`src/rtl/uart_pkg.sv`:
```
// uart_pkg: shared UART constants, FSM state encoding and bit-timing helpers
package uart_pkg;
  localparam int DATA_BITS = 8;
  typedef enum logic [1:0] {ST_IDLE, ST_START_BIT, ST_DATA_BITS, ST_STOP_BIT} uart_state_e;
  function automatic int bit_cycles(input int sys_clock, input int baudrate);
    return sys_clock / baudrate + 1;
  endfunction
  function automatic int half_cycles(input int sys_clock, input int baudrate);
    return bit_cycles(sys_clock, baudrate) / 2;
  endfunction
endpackage

```
`src/rtl/uart_rx_sync.sv`:
```
// uart_rx_sync: 2-flop synchroniser, falling-edge detect and sampled line bit
//   clk_i, rst_i : clock, sync active-high reset (flops preset to idle-high)
//   rx_i         : asynchronous serial line
//   fall_o       : synchronised line went 1->0 this cycle
//   bit_o        : sample value; 2-of-3 majority of the last three synchronised
//                  values when UART_RX_MAJORITY_EN is defined, else the
//                  synchronised line itself
module uart_rx_sync import uart_pkg::*; (
  input  logic clk_i,
  input  logic rst_i,
  input  logic rx_i,
  output logic fall_o,
  output logic bit_o
);
`ifdef UART_RX_MAJORITY_EN
  logic [3:0] sync_q;
  always_ff @(posedge clk_i) sync_q <= rst_i ? '1 : {sync_q[2:0], rx_i};
  assign bit_o = (sync_q[1] & sync_q[2]) | (sync_q[1] & sync_q[3]) | (sync_q[2] & sync_q[3]);
`else
  logic [2:0] sync_q;
  always_ff @(posedge clk_i) sync_q <= rst_i ? '1 : {sync_q[1:0], rx_i};
  assign bit_o = sync_q[1];
`endif
  assign fall_o = sync_q[2] & ~sync_q[1];
endmodule

```
`src/rtl/uart_rx.sv`:
```
// uart_rx: 8N1 LSB-first UART receiver with valid strobe and framing-error flag
//   i_SysClock, i_Reset : clock, sync active-high reset
//   i_RxSerial          : asynchronous serial input, idle high
//   o_RxByte            : last good byte, held until the next good byte
//   o_RxValid           : one-cycle pulse, o_RxByte updated
//   o_FrameErr          : one-cycle pulse, stop bit sampled low
//   o_Busy              : receiver not idle
//   UART_RX_MAJORITY_EN : 2-of-3 majority sampling, decisions one clock later
module uart_rx import uart_pkg::*; #(
  parameter int SYS_CLOCK     = 50000000,
  parameter int UART_BAUDRATE = 115200
) (
  input  logic                 i_SysClock,
  input  logic                 i_Reset,
  input  logic                 i_RxSerial,
  output logic [DATA_BITS-1:0] o_RxByte,
  output logic                 o_RxValid,
  output logic                 o_FrameErr,
  output logic                 o_Busy
);
  localparam int BIT_CYCLES  = bit_cycles(SYS_CLOCK, UART_BAUDRATE);
  localparam int HALF_CYCLES = half_cycles(SYS_CLOCK, UART_BAUDRATE);
  localparam int CW = $clog2(BIT_CYCLES);
  localparam int BW = $clog2(DATA_BITS);
`ifdef UART_RX_MAJORITY_EN
  localparam int START_AT = HALF_CYCLES + 1;
`else
  localparam int START_AT = HALF_CYCLES;
`endif
  uart_state_e          state_q, state_d;
  logic [CW-1:0]        cnt_q, cnt_d;
  logic [BW-1:0]        bit_q, bit_d;
  logic [DATA_BITS-1:0] shift_q, shift_d, byte_q, byte_d;
  logic                 valid_q, valid_d, err_q, err_d;
  logic                 fall, smp;
  uart_rx_sync u_sync (
    .clk_i (i_SysClock),
    .rst_i (i_Reset),
    .rx_i  (i_RxSerial),
    .fall_o(fall),
    .bit_o (smp)
  );
  // Only the start sample moves with the majority window; data/stop samples
  // are counted from it, so they follow automatically.
  always_comb begin
    state_d = state_q;
    cnt_d   = cnt_q + 1'b1;
    bit_d   = bit_q;
    shift_d = shift_q;
    byte_d  = byte_q;
    valid_d = 1'b0;
    err_d   = 1'b0;
    case (state_q)
      ST_IDLE: begin
        cnt_d   = '0;
        state_d = fall ? ST_START_BIT : ST_IDLE;
      end
      ST_START_BIT: if (cnt_q == CW'(START_AT)) begin
        cnt_d   = '0;
        bit_d   = '0;
        state_d = smp ? ST_IDLE : ST_DATA_BITS;
      end
      ST_DATA_BITS: if (cnt_q == CW'(BIT_CYCLES - 1)) begin
        cnt_d   = '0;
        shift_d = {smp, shift_q[DATA_BITS-1:1]};
        bit_d   = bit_q + 1'b1;
        state_d = bit_q == BW'(DATA_BITS - 1) ? ST_STOP_BIT : ST_DATA_BITS;
      end
      ST_STOP_BIT: if (cnt_q == CW'(BIT_CYCLES - 1)) begin
        cnt_d   = '0;
        state_d = ST_IDLE;
        valid_d = smp;
        err_d   = ~smp;
        byte_d  = smp ? shift_q : byte_q;
      end
      default: state_d = ST_IDLE;
    endcase
  end
  always_ff @(posedge i_SysClock) begin
    if (i_Reset) begin
      state_q <= ST_IDLE;
      cnt_q   <= '0;
      bit_q   <= '0;
      shift_q <= '0;
      byte_q  <= '0;
      valid_q <= 1'b0;
      err_q   <= 1'b0;
    end else begin
      state_q <= state_d;
      cnt_q   <= cnt_d;
      bit_q   <= bit_d;
      shift_q <= shift_d;
      byte_q  <= byte_d;
      valid_q <= valid_d;
      err_q   <= err_d;
    end
  end
  assign o_RxByte   = byte_q;
  assign o_RxValid  = valid_q;
  assign o_FrameErr = err_q;
  assign o_Busy     = state_q != ST_IDLE;
endmodule

```
`config.mk`:
```
export PLATFORM = asap7
export DESIGN_NAME = uart_rx
export DESIGN_NICKNAME = d
export VERILOG_FILES = /design/src/rtl/uart_pkg.sv /design/src/rtl/uart_rx_sync.sv /design/src/rtl/uart_rx.sv
export SDC_FILE = /design/constraint.sdc
export NUM_CORES = 1
export LEC_CHECK = 0
export BUFFER_PORTS_ARGS = -buffer_cell BUFx2_ASAP7_75t_R
export CAP_MARGIN = 5
export CORE_MARGIN = 1
export CORE_UTILIZATION = 41
export CORNER = TC
export DETAILED_ROUTE_END_ITERATION = 10
export PLACE_DENSITY = 0.6
export SLEW_MARGIN = 20
export SYNTH_ARGS = -nofsm -noshare
export SYNTH_HDL_FRONTEND = slang
export SYNTH_SLANG_ARGS = --single-unit
```
`constraint.sdc`:
```
# times in ps, capacitances in fF
create_clock -name i_SysClock -period 310 [get_ports i_SysClock]
set_input_delay 0 -clock i_SysClock [delete_from_list [all_inputs] [get_ports i_SysClock]]
set_output_delay 0 -clock i_SysClock [all_outputs]
set_load 1 [all_outputs]
```
== Word-level counts from Yosys, hierarchy flattened ==
Index checks and enable logic that the tools add are counted.

* Register bits: 35
* Latch bits: 0
* Bits in writable memories: 0
* Bits in read-only memories: 0
* Input port bits: 3
* Output and inout port bits: 11
* Logic and storage cells: 45
* Memories kept: 0

* $add $sub $neg: 2
* Multiply operators: 0
* Div/mod/pow operators: 0
* Magnitude comparators: 0
* Equality and inequality tests: 9
* Shift operators: 0
* Multiplexer cells: 13
* Bitwise logic cells: 4
* Reductions and logical operators: 9

{| class="wikitable"
|+ Operator list
! cell !! number
|-
| 9-bit case mux with 3 select lines || 1
|-
| 9-bit 2-to-1 mux || 2
|-
| 9-bit by 1-bit adder with 9-bit output (second input constant) || 1
|-
| 9-bit by 8-bit equality test with 1-bit output (second input constant) || 1
|-
| 9-bit equality test (second input constant) || 1
|-
| 3-bit AND reduction || 3
|-
| 2-bit 2-to-1 mux || 4
|-
| 2-bit case mux with 4 select lines || 1
|-
| 3-bit 2-to-1 mux || 2
|-
| 2-bit != test (second input constant) || 3
|-
| 3-bit case mux with 2 select lines || 1
|-
| 2-bit equality test (second input constant) || 2
|-
| 2-bit nonzero test || 2
|-
| 3-bit by 1-bit adder with 3-bit output (second input constant) || 1
|-
| 3-bit equality test (second input constant) || 1
|-
| 1-bit inverter || 3
|-
| 3-bit OR reduction || 1
|-
| 2-bit by 1-bit equality test with 1-bit output (second input constant) || 1
|-
| 2-bit logical NOT || 1
|-
| 1-bit 2-to-1 mux || 2
|-
| 2-bit AND reduction || 1
|-
| 2-bit OR reduction || 1
|-
| 1-bit bitwise AND || 1
|}

== Logic depth before layout (Yosys ltp) ==
Gate-level depths: netlist (run 1).

* Word-level depth: 4
* Gate-level depth with buffers: 9
* Gate-level depth less buffers: 5

== Hierarchy ==
A second synthesis (run 1) with hierarchy kept.

* Cell total of the unflattened synthesis: 171
* Area total of the unflattened synthesis: 22.891 um^2

{| class="wikitable"
|+ Modules (own cells, without submodules)
! module !! times used !! cells each !! area each (um^2) !! seq. area each (um^2)
|-
| uart_rx || 1 || 162 || 21.462 || 9.331
|-
| uart_rx_sync || 1 || 9 || 1.429 || 0.875
|}

== Worst setup path after synthesis (run 1) ==
OpenSTA, ideal clock, no wires.

* Path kind: register -> register
* Start: register cnt_q[0]
* End: register byte_q[7], in the netlist o_RxByte[7]
* Setup time: 20.1 ps
* Data arrival time: 262.2 ps
* Data required time: 289.9 ps
* Path slack: 27.7 ps
* Cell stages (with the launch flop): 10
* Path buffers: 4
* Period minus slack after synthesis: 282.3 ps
* Path through: DFFHQNx1 -> BUFx6f -> NAND2x1 -> OR5x1 -> BUFx6f -> OR3x1 -> BUFx6f -> BUFx6f -> NAND2x1 -> OA211x2

* Word-level cells in the longest chain between the ends: 2

{| class="wikitable"
|+ RTL lines
! element !! line !! text
|-
| start, declared || uart_rx.sv:31 || <nowiki>logic [CW-1:0] cnt_q, cnt_d;</nowiki>
|-
| start signal, assigned || uart_rx.sv:90 || <nowiki>cnt_q <= cnt_d;</nowiki>
|-
| 9-bit equality test || uart_rx.sv:69 || <nowiki>ST_STOP_BIT: if (cnt_q == CW'(BIT_CYCLES - 1)) begin</nowiki>
|-
| 3-bit AND reduction (no line) || - ||
|-
| end signal, assigned || uart_rx.sv:93 || <nowiki>byte_q <= byte_d;</nowiki>
|-
| end, declared || uart_rx.sv:33 || <nowiki>logic [DATA_BITS-1:0] shift_q, shift_d, byte_q, byte_d;</nowiki>
|}

No other way between the ends.
A chain may end at the register's enable or synchronous reset.

== Worst setup path in the final report (run 1) ==
* Start: register cnt_q[6]
* End: register cnt_q[1]

* Word-level cells in the longest chain between the ends: 3
* Elaborated cells between the ends (all ways): 5
* Those cells by class: 2 x eq/ne; 3 x mux

{| class="wikitable"
|+ RTL lines
! element !! line !! text
|-
| 9-bit by 8-bit equality test with 1-bit output or 9-bit equality test (tied branches) || uart_rx.sv:58, uart_rx.sv:63, uart_rx.sv:69 ||
|-
| 9-bit 2-to-1 mux (on tied branches) || uart_rx.sv:58, uart_rx.sv:63, uart_rx.sv:69 ||
|-
| 9-bit case mux with 3 select lines (*) || uart_rx.sv:53 || <nowiki>case (state_q)</nowiki>
|}

Mark *: on every way between the ends. The rest lies on a longest branch, timed or not.

==> run_results.csv, run 1 <==
group,metric,value,unit
drt,drt-vias-per-instance,5.877,
floorplan,row_count,27,
drt,wl_per_cell,1.439,um
critical_path,worst-setup-path-type,"reg2reg",
sta,holdWs,18.76,ps
finish,final_common_cell,"DFFHQNx1_ASAP7_75t_R",
critical_path,setup.worst_path.end_class,"flop",
power_and_ir_drop,combinational_power_share,3.0,%
power_and_ir_drop,pwr-share-clk,34.5,%
sta,finalSetupViolCount,0,
finish,nets,192,
critical_path,path_max_fanout,9,
power_and_ir_drop,total_leakage_power,23.43,nW
floorplan,floorplan.die.width,9.405,um
critical_path,launching_element_type_of_the_critical_path,"flop",
sta,layout_min_cycle_time,279.2,ps
drt,detailroute.wirelength.m4,18,um
synth,synth-warning-count,1,
run,cap_viol_max_count,0,
drt,detailroute.via_count,1434,
clocking,clock_sinks,35,
power_and_ir_drop,p_switching,0.04722,mW
critical_path,critPathRequiredTime,359,ps
synth,synth.net_count,172,
sta,totalNegativeSetupSlack,0,ps
critical_path,timing.critical_path.slowest_cell_delay,71,ps
drt,number_of_design_rule_violations_left_by_the_first_detailed_router_iteration,43,
drt,final_antenna_net_count,0,
clocking,tritoncts,"built",
clocking,cts_bufs_inserted,5,
power_and_ir_drop,power.share.sequential,62.5,%
critical_path,crit_family,"simple AND/OR/NAND/NOR gates",
clocking,clock_tree.root_cell,"BUFx2_ASAP7_75t_R",
finish,proportion_of_layout_cells_with_a_drive_suffix_above_1,35.26,%
critical_path,wp_buf_inv,1,
sta,worst-slew-pin-transition,127.2,ps
grt,grt_first_pass_wirelength,607,um
floorplan,initial_utilization,41.99,%
sta,maxSlewHeadroom,60.25,%
clocking,number_of_buffers_between_clock_root_and_the_deepest_sink,2,
drt,dr_wl_m3,173,um
synth,syn-instance-count,169,
drt,drt_pass1_iterations,3,
clocking,insertion_delay,51,ps
synth,flops_latches_synth,35,
sta,finalCritPeriodShare,90.08,%
synth,ys_seq_area_share,45.40,%
drt,wire_length_on_m2,150,um
hold_path,worst_hold_path_type,"in2reg",
grt,globalRouteTotalUtil,5.358,%
finish,stdcell_area,25.33,um^2
finish,antennaDiodeCount,0,
synth,synthDistinctLibCells,28,
synth,syn-mean-instance-area,0.1330,um^2
sta,fmax,3581,MHz
sta,timing.final.hold_violations,0,
sta,grt_setup_unrepaired,"no",
grt,first_global_vias,1402,
synth,asyncSetResetFlopFracSynth,0,%
synth,syn-cell-area,22.48,um^2
grt,pin_count_of_the_biggest_net_entering_global_routing,22,
run_status,run_status,"complete, no violations",
floorplan,y_dimension_of_the_die,9.405,um
finish,mostFrequentLayoutCells,"DFFHQNx1_ASAP7_75t_R (35), INVx1_ASAP7_75t_R (27), BUFx2_ASAP7_75t_R (26)",
grt,globalRoute.totalOverflow,0,
clocking,htree_levels,2,
synth,synthFlopType,"DFFHQNx1_ASAP7_75t_R",
place,routability_driven_placement_congestion_ratio,0.5100,
critical_path,worstPathArrival,328,ps
power_and_ir_drop,p_per_area,8479,nW/um^2
floorplan,core_area,53.54,um^2
floorplan,ios,14,
power_and_ir_drop,sw_frac_of_total,21.99,%
power_and_ir_drop,ir_worst_vdd,2173,uV
finish,syn2layout_area_growth,12.65,%
critical_path,crit_slowest_cell,"DFFHQNx1_ASAP7_75t_R",
place,io_buffers,13,
floorplan,die-area,88.45,um^2
sta,final-max-slew-violation-count,0,
clocking,cts.repair.resized,0,
critical_path,critical_path.cell_chain,"NAND2x1 -> OR5x1 -> BUFx3 -> OR3x1 -> OA211x2 -> AND2x2",
place,postPlaceCellArea,24.14,um^2
drt,drc,0,
power_and_ir_drop,cell_internal_pwr,0.1675,mW
clocking,clkSlewWorstSetupHoldPaths,30,ps
clocking,cts.hold.buffers_added,6,
place,dp_hpwl,256.6,um
drt,totalWireLength,351,um
sta,finalClockSkew,4.796,ps
clocking,post-cts-setup-buffers,0,
-- Yosys cell counts (2+ instances only) --
cell                  number  area [um^2]
AOI21x1_ASAP7_75t_R        2       0.2333
OR5x1_ASAP7_75t_R          2       0.2333
BUFx3_ASAP7_75t_R          2       0.1750
DFFHQNx1_ASAP7_75t_R      35        10.21
NOR3x1_ASAP7_75t_R         2       0.3208
NAND2x1_ASAP7_75t_R       24        2.100
XOR2x2_ASAP7_75t_R         2       0.3208
BUFx6f_ASAP7_75t_R         5       0.7290
AND2x2_ASAP7_75t_R         4       0.3499
OR3x1_ASAP7_75t_R         12        1.050
OA211x2_ASAP7_75t_R       18        2.100
OA21x2_ASAP7_75t_R         2       0.2041
AND3x1_ASAP7_75t_R         6       0.5249
INVx1_ASAP7_75t_R         27        1.181
OR2x2_ASAP7_75t_R          5       0.4374
OR2x4_ASAP7_75t_R          2       0.2333
BUFx2_ASAP7_75t_R          3       0.2187
NOR2x1_ASAP7_75t_R         4       0.3499
OAI21x1_ASAP7_75t_R        3       0.3499
-- worst reg2reg max path: stages (launching register included) --
cell and delay [ps]:
DFFHQNx1_ASAP7_75t_R 71, NAND2x1_ASAP7_75t_R 13, OR5x1_ASAP7_75t_R 51, BUFx3_ASAP7_75t_R 27, OR3x1_ASAP7_75t_R 35, OA211x2_ASAP7_75t_R 52, AND2x2_ASAP7_75t_R 29
-- path summary, 6_finish.rpt --
kind                      endpoint  slack, ps        startpoint  depth (start not counted)
setup / recovery          cnt_q[1]         31          cnt_q[6]                          6
hold / removal    u_sync.sync_q[0]         19        i_RxSerial                          5
setup reg to reg          cnt_q[1]         31          cnt_q[6]                          6
hold reg to reg   u_sync.sync_q[1]         45  u_sync.sync_q[0]                          1
-- cell type report --
cell class              instances  area [um^2]
flip-flops and latches         35        10.21
well taps                      54        1.575
fillers                       285        28.21
repair buffers                 23        1.720
inverters                      27        1.181
clock buffers                   8       0.6707
multi-input cells              97        9.973
-- stage by stage --
step / utilization (%) / power (mW) / setup WS (ps) / instances
floorplan: - / 0.1453 / 27.73 / 169
global placement: 45.10 / 0.1453 / 39.89 / 229
detailed placement: 45.10 / 0.1454 / 37.55 / 229
CTS: 47.17 / 0.2161 / 32.57 / 243
global route: 47.30 / 0.2205 / 24.72 / 244
finish: 47.30 / 0.2147 / 30.77 / 244
-- power groups by stage --
stage,combinational (mW),sequential (mW),clock [mW]
floorplan,0.00569,0.140,0
global placement,0.00512,0.140,0
detailed placement,0.00520,0.140,0
CTS,0.00626,0.134,0.0757
global route,0.00681,0.134,0.0795
finish,0.00642,0.134,0.0741
-- metal layers --
metal / part of all wire, % / global-route usage, % / up-vias
M4: 5.1 / 2.189 / 11
M6: 0 / 0 / 0
M3: 49 / 10.33 / 51
M1: - / - / 597
M7: 0 / 0 / -
M5: 2.3 / 1.801 / 0
M2: 43 / 11.84 / 775
-- registers in the layout, indices dropped and copies added (netlist names) --
name and cells:
shift_q 8, bit_q 3, state_q 2, u_sync.sync_q 3, o_RxByte 8, o_RxValid 1, o_FrameErr 1, cnt_q 9
-- cell families after synthesis --
logic type	count (synthesis)	synth area share (%)
AOI/OAI and AO/OA	29	15.37
xor gates and xnor gates	3	2.140
and+or+nand+nor	65	26.85
buffers and inverters	37	10.25
DFF	35	45.40
Note: power is estimated with default switching activity, not from simulation.
==> run 2: changes to the inputs <==
--- a/config.mk
+++ b/config.mk
@@ -7,6 +7,7 @@
 export LEC_CHECK = 0
 export BUFFER_PORTS_ARGS = -buffer_cell BUFx2_ASAP7_75t_R
 export CAP_MARGIN = 5
+export CORE_ASPECT_RATIO = 2
 export CORE_MARGIN = 1
 export CORE_UTILIZATION = 41
 export CORNER = TC
==> run_results.csv, run 2 (synthesized netlist as in run 1, its figures left out) <==
group,metric,value,unit
critical_path,worst-r2r-cell-count,6,
drt,wl_per_cell,1.350,um
finish,finalNonFillerCells,266,
sta,fmax,3626,MHz
floorplan,die-area,90.25,um^2
critical_path,crit_path_depth,6,
sta,layout_min_cycle_time,275.8,ps
sta,maxSlewHeadroom,61.21,%
drt,number_of_design_rule_violations_left_by_the_first_detailed_router_iteration,37,
critical_path,launching_element_type_of_the_critical_path,"flop",
grt,globalRouteTotalUtil,5.256,%
floorplan,floorplan.die.width,7.236,um
power_and_ir_drop,p_per_area,8433,nW/um^2
critical_path,timing.critical_path.slowest_cell_delay,61,ps
critical_path,critPathLaunch,"cnt_q[0]",
floorplan,initial_utilization,42.27,%
hold_path,hold_depth,5,
clocking,clock_sinks,35,
clocking,cts_bufs_inserted,5,
drt,drt-vias-per-instance,5.395,
critical_path,worstReg2RegEnd,"cnt_q[8]",
floorplan,ios,14,
drt,drc,0,
floorplan,row_count,38,
drt,drt_pass1_iterations,2,
place,routability_driven_placement_congestion_ratio,0.5142,
floorplan,core_area,53.19,um^2
power_and_ir_drop,power,0.2198,mW
finish,mostFrequentLayoutCells,"DFFHQNx1_ASAP7_75t_R (35), INVx1_ASAP7_75t_R (27), BUFx2_ASAP7_75t_R (25)",
clocking,insertion_delay,52,ps
critical_path,worstPathArrival,315,ps
finish,largest_register_ff_count,9,
critical_path,worst-setup-path-type,"reg2reg",
clocking,tritoncts,"built",
hold_path,hold_path.startpoint,"i_Reset",
power_and_ir_drop,total_leakage_power,23.68,nW
floorplan,y_dimension_of_the_die,12.47,um
critical_path,critPathRequiredTime,349,ps
drt,detailroute.via_count,1435,
critical_path,path_max_fanout,6,
sta,timing.final.hold_violations,0,
sta,final-max-slew-violation-count,0,
critical_path,crit_slowest_cell,"DFFHQNx1_ASAP7_75t_R",
place,io_buffers,13,
sta,finalSetupViolCount,0,
sta,finalClockSkew,5.577,ps
run_status,run_status,"complete, no violations",
critical_path,crit-reg2reg-launch,"cnt_q[0]",
place,dp_hpwl,268.1,um
place,dp.cells,252,
sta,totalNegativeSetupSlack,0,ps
critical_path,critical_path.cell_chain,"BUFx3 -> OR4x2 -> OR2x2 -> OR3x1 -> XOR2x2 -> AND2x2",
finish,final_common_cell,"DFFHQNx1_ASAP7_75t_R",
finish,antennaDiodeCount,0,
power_and_ir_drop,ir_worst_vdd,3180,uV
drt,totalWireLength,359,um
clocking,number_of_buffers_between_clock_root_and_the_deepest_sink,2,
run,cap_viol_max_count,0,
drt,final_antenna_net_count,0,
finish,proportion_of_layout_cells_with_a_drive_suffix_above_1,35.26,%
critical_path,wp_buf_inv,1,
grt,pin_count_of_the_biggest_net_entering_global_routing,22,
sta,finalCritPeriodShare,88.96,%
clocking,htree_levels,2,
clocking,clock_tree.root_cell,"BUFx2_ASAP7_75t_R",
hold_path,worst_hold_path_type,"in2reg",
finish,syn2layout_area_growth,15.95,%
finish,max_flop_register,"cnt_q",
critical_path,setup.worst_path.end_class,"flop",
grt,first_global_vias,1419,
grt,globalRoute.totalOverflow,0,
sta,worst-slew-pin-transition,124.1,ps
hold_path,worstHoldEndpoint,"bit_q[1]",
finish,nets,193,
critical_path,setup.reg_to_reg.worst_slack,34,ps
clocking,clkSlewWorstSetupHoldPaths,33,ps
critical_path,crit_family,"simple AND/OR/NAND/NOR gates",
grt,grt_first_pass_wirelength,599,um
sta,grt_setup_unrepaired,"no",
[run 2: cell count changes in the layout (fill, tap and decap cells not counted)]
cell | previous run | this run
BUFx10_ASAP7_75t_R | 0 | 1
BUFx2_ASAP7_75t_R | 26 | 25
BUFx3_ASAP7_75t_R | 3 | 4
BUFx4f_ASAP7_75t_R | 2 | 1
[run 2: metal layers]
layer	up-vias	routed length, um	GRT usage, %
M2	790	125	8.750
M5	0	16	2.700
M4	14	12	1.468
M6	0	0	0
M7	-	0	0
M3	33	204	12.31
M1	598	-	-
[run 2: worst reg2reg max path, stage delays in order (launching register included)]
cell	delay, ps
DFFHQNx1_ASAP7_75t_R	61
BUFx3_ASAP7_75t_R	31
OR4x2_ASAP7_75t_R	48
OR2x2_ASAP7_75t_R	32
OR3x1_ASAP7_75t_R	36
XOR2x2_ASAP7_75t_R	36
AND2x2_ASAP7_75t_R	19
[run 2: how the worst max path moves through the flow]
| stage | slack [ps] | end |
|---|---|---|
| after floorplan | 28 | o_RxByte[7] |
| after global placement | 43 | cnt_q[8] |
| after detailed placement | 40 | cnt_q[8] |
| after CTS | 36 | cnt_q[8] |
| after global routing | 29 | cnt_q[8] |
| final | 34 | cnt_q[8] |
[run 2: cell type report]
| cell class | count | area (um^2) |
|---|---|---|
| fill | 288 | 27.12 |
| timing repair buffer | 24 | 1.808 |
| sequential | 35 | 10.21 |
| tap | 76 | 2.216 |
| clock buffer | 7 | 0.6853 |
| inverter | 27 | 1.181 |
| multi-input combinational | 97 | 9.973 |
[run 2: power by group]
part / internal [mW] / switching (mW)
registers: 0.133 / 0.000733
logic: 0.00315 / 0.00381
clock network: 0.0358 / 0.0431
total: 0.172 / 0.0476
[run 2: per-stage QoR]
stage | util [%] | cell area (um^2) | worst slack (ps) | hold WS [ps]
finish | 49.01 | 26.07 | 34.24 | 13.13
global route | 49.01 | 26.07 | 29.02 | 13.31
CTS | 48.88 | 26.00 | 35.88 | 0.4675
detailed placement | 46.77 | 24.87 | 40.39 | 24.29
global placement | 46.77 | 24.87 | 42.91 | 23.23
floorplan | - | 22.48 | 27.73 | 10.12
[run 2: timing repair]
item / in CTS / in global routing
endpoints found under the hold margin: 5 / 1
gates resized for setup: 0 / 0
setup buffers: 0 / 0
hold buffers: 6 / 1
==> run 3: changes to the inputs <==
--- a/config.mk
+++ b/config.mk
@@ -5,7 +5,8 @@
 export SDC_FILE = /design/constraint.sdc
 export NUM_CORES = 1
 export LEC_CHECK = 0
-export BUFFER_PORTS_ARGS = -buffer_cell BUFx2_ASAP7_75t_R
+export ABC_AREA = 1
+export BUFFER_PORTS_ARGS = -buffer_cell BUFx3_ASAP7_75t_R
 export CAP_MARGIN = 5
 export CORE_ASPECT_RATIO = 2
 export CORE_MARGIN = 1
@@ -13,7 +14,6 @@
 export CORNER = TC
 export DETAILED_ROUTE_END_ITERATION = 10
 export PLACE_DENSITY = 0.6
-export SLEW_MARGIN = 20
 export SYNTH_ARGS = -nofsm -noshare
 export SYNTH_HDL_FRONTEND = slang
 export SYNTH_SLANG_ARGS = --single-unit
==> run_results.csv, run 3 <==
group,metric,value,unit
finish,stdcell_area,30.88,um^2
finish,largest_register_ff_count,9,
clocking,cts.repair.resized,0,
critical_path,crit_path_depth,6,
hold_path,worst_hold_path_type,"in2reg",
grt,globalRoute.totalOverflow,0,
clocking,clkSlewWorstSetupHoldPaths,21,ps
critical_path,critical_path.cell_chain,"INVx1 -> NOR2x1 -> INVx2 -> NOR3x2 -> NOR2x1 -> AOI211x1",
power_and_ir_drop,power,0.2525,mW
clocking,number_of_buffers_between_clock_root_and_the_deepest_sink,2,
power_and_ir_drop,pwr-share-clk,36.7,%
floorplan,y_dimension_of_the_die,13.40,um
clocking,insertion_delay,55,ps
finish,multi_input_area,13.94,um^2
sta,maxSlewHeadroom,68.20,%
floorplan,ios,14,
synth,synth.net_count,205,
critical_path,setup.reg_to_reg.worst_slack,49,ps
grt,grt_first_pass_wirelength,654,um
run,cap_viol_max_count,0,
critical_path,crit_family,"simple AND/OR/NAND/NOR gates",
sta,layout_min_cycle_time,260.9,ps
synth,synth.most_common_cell,"NOR2x1_ASAP7_75t_R",
clocking,cts_bufs_inserted,5,
critical_path,critPathRequiredTime,351,ps
power_and_ir_drop,p_switching,0.06067,mW
place,routability_driven_placement_congestion_ratio,0.4860,
synth,flops_latches_synth,35,
synth,synth-warning-count,1,
sta,finalCritPeriodShare,84.15,%
floorplan,row_count,41,
synth,synthDistinctLibCells,26,
critical_path,worst-setup-path-type,"reg2reg",
place,io_buffers,13,
critical_path,wp_buf_inv,2,
sta,final_ws_setup,49.12,ps
grt,pin_count_of_the_biggest_net_entering_global_routing,19,
synth,syn-instance-count,202,
critical_path,crit-reg2reg-launch,"state_q[0]",
critical_path,setup.worst_path.end_class,"flop",
power_and_ir_drop,ir_worst_vdd,4262,uV
synth,synthFlopType,"DFFHQNx1_ASAP7_75t_R",
drt,final_antenna_net_count,0,
drt,drt-vias-per-instance,4.875,
hold_path,hold_depth,5,
synth,syn-mean-instance-area,0.1319,um^2
finish,final_core_util,49.20,%
critical_path,worstReg2RegEnd,"shift_q[6]",
sta,finalClockSkew,2.846,ps
synth,syn-cell-area,26.64,um^2
critical_path,crit_slowest_cell,"DFFHQNx1_ASAP7_75t_R",
power_and_ir_drop,p_per_area,8178,nW/um^2
finish,final.fill_count,363,
power_and_ir_drop,combinational_power_share,8.4,%
synth,ys_seq_area_share,38.31,%
drt,number_of_design_rule_violations_left_by_the_first_detailed_router_iteration,18,
grt,first_global_vias,1519,
drt,drc,0,
finish,register_area,10.21,um^2
floorplan,initial_utilization,42.44,%
sta,grt_setup_unrepaired,"no",
drt,wl_per_cell,1.243,um
finish,max_flop_register,"cnt_q",
clocking,clock_tree.root_cell,"BUFx4_ASAP7_75t_R",
hold_path,hold_path.startpoint,"i_Reset",
sta,fmax,3833,MHz
synth,synthDominantAreaCellType,"DFFHQNx1_ASAP7_75t_R",
critical_path,worst-r2r-cell-count,6,
hold_path,worstHoldEndpoint,"bit_q[0]",
clocking,tritoncts,"built",
critical_path,timing.critical_path.slowest_cell_delay,74,ps
drt,totalWireLength,379,um
clocking,clock_sinks,35,
power_and_ir_drop,sw_frac_of_total,24.03,%
finish,syn2layout_area_growth,15.93,%
floorplan,core_area,62.77,um^2
power_and_ir_drop,total_leakage_power,25.12,nW
synth,yosysTopAreaCellShare,38.31,%
sta,timing.final.hold_violations,0,
sta,final-max-slew-violation-count,0,
place,dp_worst_setup_slack,51.36,ps
critical_path,launching_element_type_of_the_critical_path,"flop",
critical_path,critical-path-top-cell-by-count,"NOR2x1_ASAP7_75t_R",
clocking,htree_levels,2,
finish,mostFrequentLayoutCells,"NOR2x1_ASAP7_75t_R (40), INVx1_ASAP7_75t_R (36), DFFHQNx1_ASAP7_75t_R (35)",
power_and_ir_drop,power.share.sequential,54.8,%
run_status,run_status,"complete, no violations",
finish,antennaDiodeCount,0,
sta,finalSetupViolCount,0,
floorplan,floorplan.die.width,7.699,um
finish,proportion_of_layout_cells_with_a_drive_suffix_above_1,26.01,%
finish,final_common_cell,"NOR2x1_ASAP7_75t_R",
synth,asyncSetResetFlopFracSynth,0,%
sta,worst-slew-pin-transition,101.8,ps
grt,globalRouteTotalUtil,5.163,%
critical_path,worstPathArrival,302,ps
place,postPlaceCellArea,29.58,um^2
floorplan,die-area,103.2,um^2
synth,synth_area_leaders,"DFFHQNx1_ASAP7_75t_R (38%), NOR2x1_ASAP7_75t_R (13%), OAI21x1_ASAP7_75t_R (6.6%)",
drt,detailroute.via_count,1487,
synth,synthTopCellsByCount,"NOR2x1_ASAP7_75t_R (40), INVx1_ASAP7_75t_R (36), DFFHQNx1_ASAP7_75t_R (35)",
clocking,post-cts-setup-buffers,0,
finish,nets,225,
place,dp_hpwl,296,um
power_and_ir_drop,cell_internal_pwr,0.1918,mW
drt,drt_pass1_iterations,2,
critical_path,path_max_fanout,18,
sta,totalNegativeSetupSlack,0,ps
## run 3: changes by cell type in the layout (fill, tap and decap cells not counted), sizes merged, moves of 3 or more
cell | previous run | this run
OAI21 | 3 | 15
AND2 | 4 | 10
INV | 27 | 40
OR2 | 7 | 1
AOI21 | 2 | 7
OA211 | 18 | 0
NOR2 | 4 | 43
NAND3 | 0 | 8
AOI211 | 0 | 8
NAND2 | 24 | 10
BUF | 31 | 28
OR3 | 12 | 3
AND3 | 6 | 2
## run 3: cell families after synthesis
family                    after synthesis  synth area share, %
and+or+nand+nor                        82                33.17
buffers and inverters                  47                9.360
DFF                                    35                38.31
AOI/OAI and AO/OA                      32                15.54
xor gates and xnor gates                6                3.612
## run 3: area by class of cell
class                      count  share of cell area, %
clock buffer                   8                  2.786
inverter                      40                  5.902
multi-input combinational    120                  45.14
sequential                    35                  33.05
tap                           82                  7.743
timing repair buffer          20                  5.382
## run 3: what timing repair did
action,in CTS,in global routing
hold buffers,6,0
endpoints found under the hold margin,15,0
endpoints found under the setup margin,0,0
## run 3: through the flow
stage | hold WS, ps | std cells
floorplan | 10.12 | 202
global route | 5.330 | 305
global placement | 25.19 | 291
finish | 4.399 | 305
detailed placement | 25.39 | 291
CTS | 3.715 | 305
## run 3: routing by layer
metal / vias to the layer above / wire length [um] / global-route usage, %
M5: 0 / 14 / 2.524
M2: 786 / 121 / 8.047
M6: 0 / 0 / 0
M4: 15 / 19 / 1.943
M1: 653 / - / -
M3: 33 / 224 / 12.19
M7: - / 0 / 0
## run 3: worst max-delay path by stage
| stage | from | to | slack [ps] |
|---|---|---|---|
| after floorplan | state_q[0] | bit_q[2] | 71 |
| after global placement | state_q[0] | shift_q[2] | 52 |
| after detailed placement | state_q[0] | shift_q[1] | 51 |
| after CTS | state_q[0] | shift_q[6] | 49 |
| after global routing | state_q[0] | shift_q[0] | 37 |
| final | state_q[0] | shift_q[6] | 49 |
## run 3: worst min-delay path, cell delays in order
cell,delay (ps)
BUFx2_ASAP7_75t_R,13
BUFx2_ASAP7_75t_R,16
BUFx3_ASAP7_75t_R,20
AO21x1_ASAP7_75t_R,17
NOR2x1_ASAP7_75t_R,8
## run 3: power groups by stage
stage                     Combinational [mW]  Clock (mW)  Sequential, mW
after detailed placement              0.0202           0           0.144
after global placement                0.0203           0           0.144
after CTS                             0.0216      0.0947           0.138
after floorplan                       0.0182           0           0.143
final                                 0.0212      0.0928           0.138
after global routing                  0.0226      0.0983           0.139
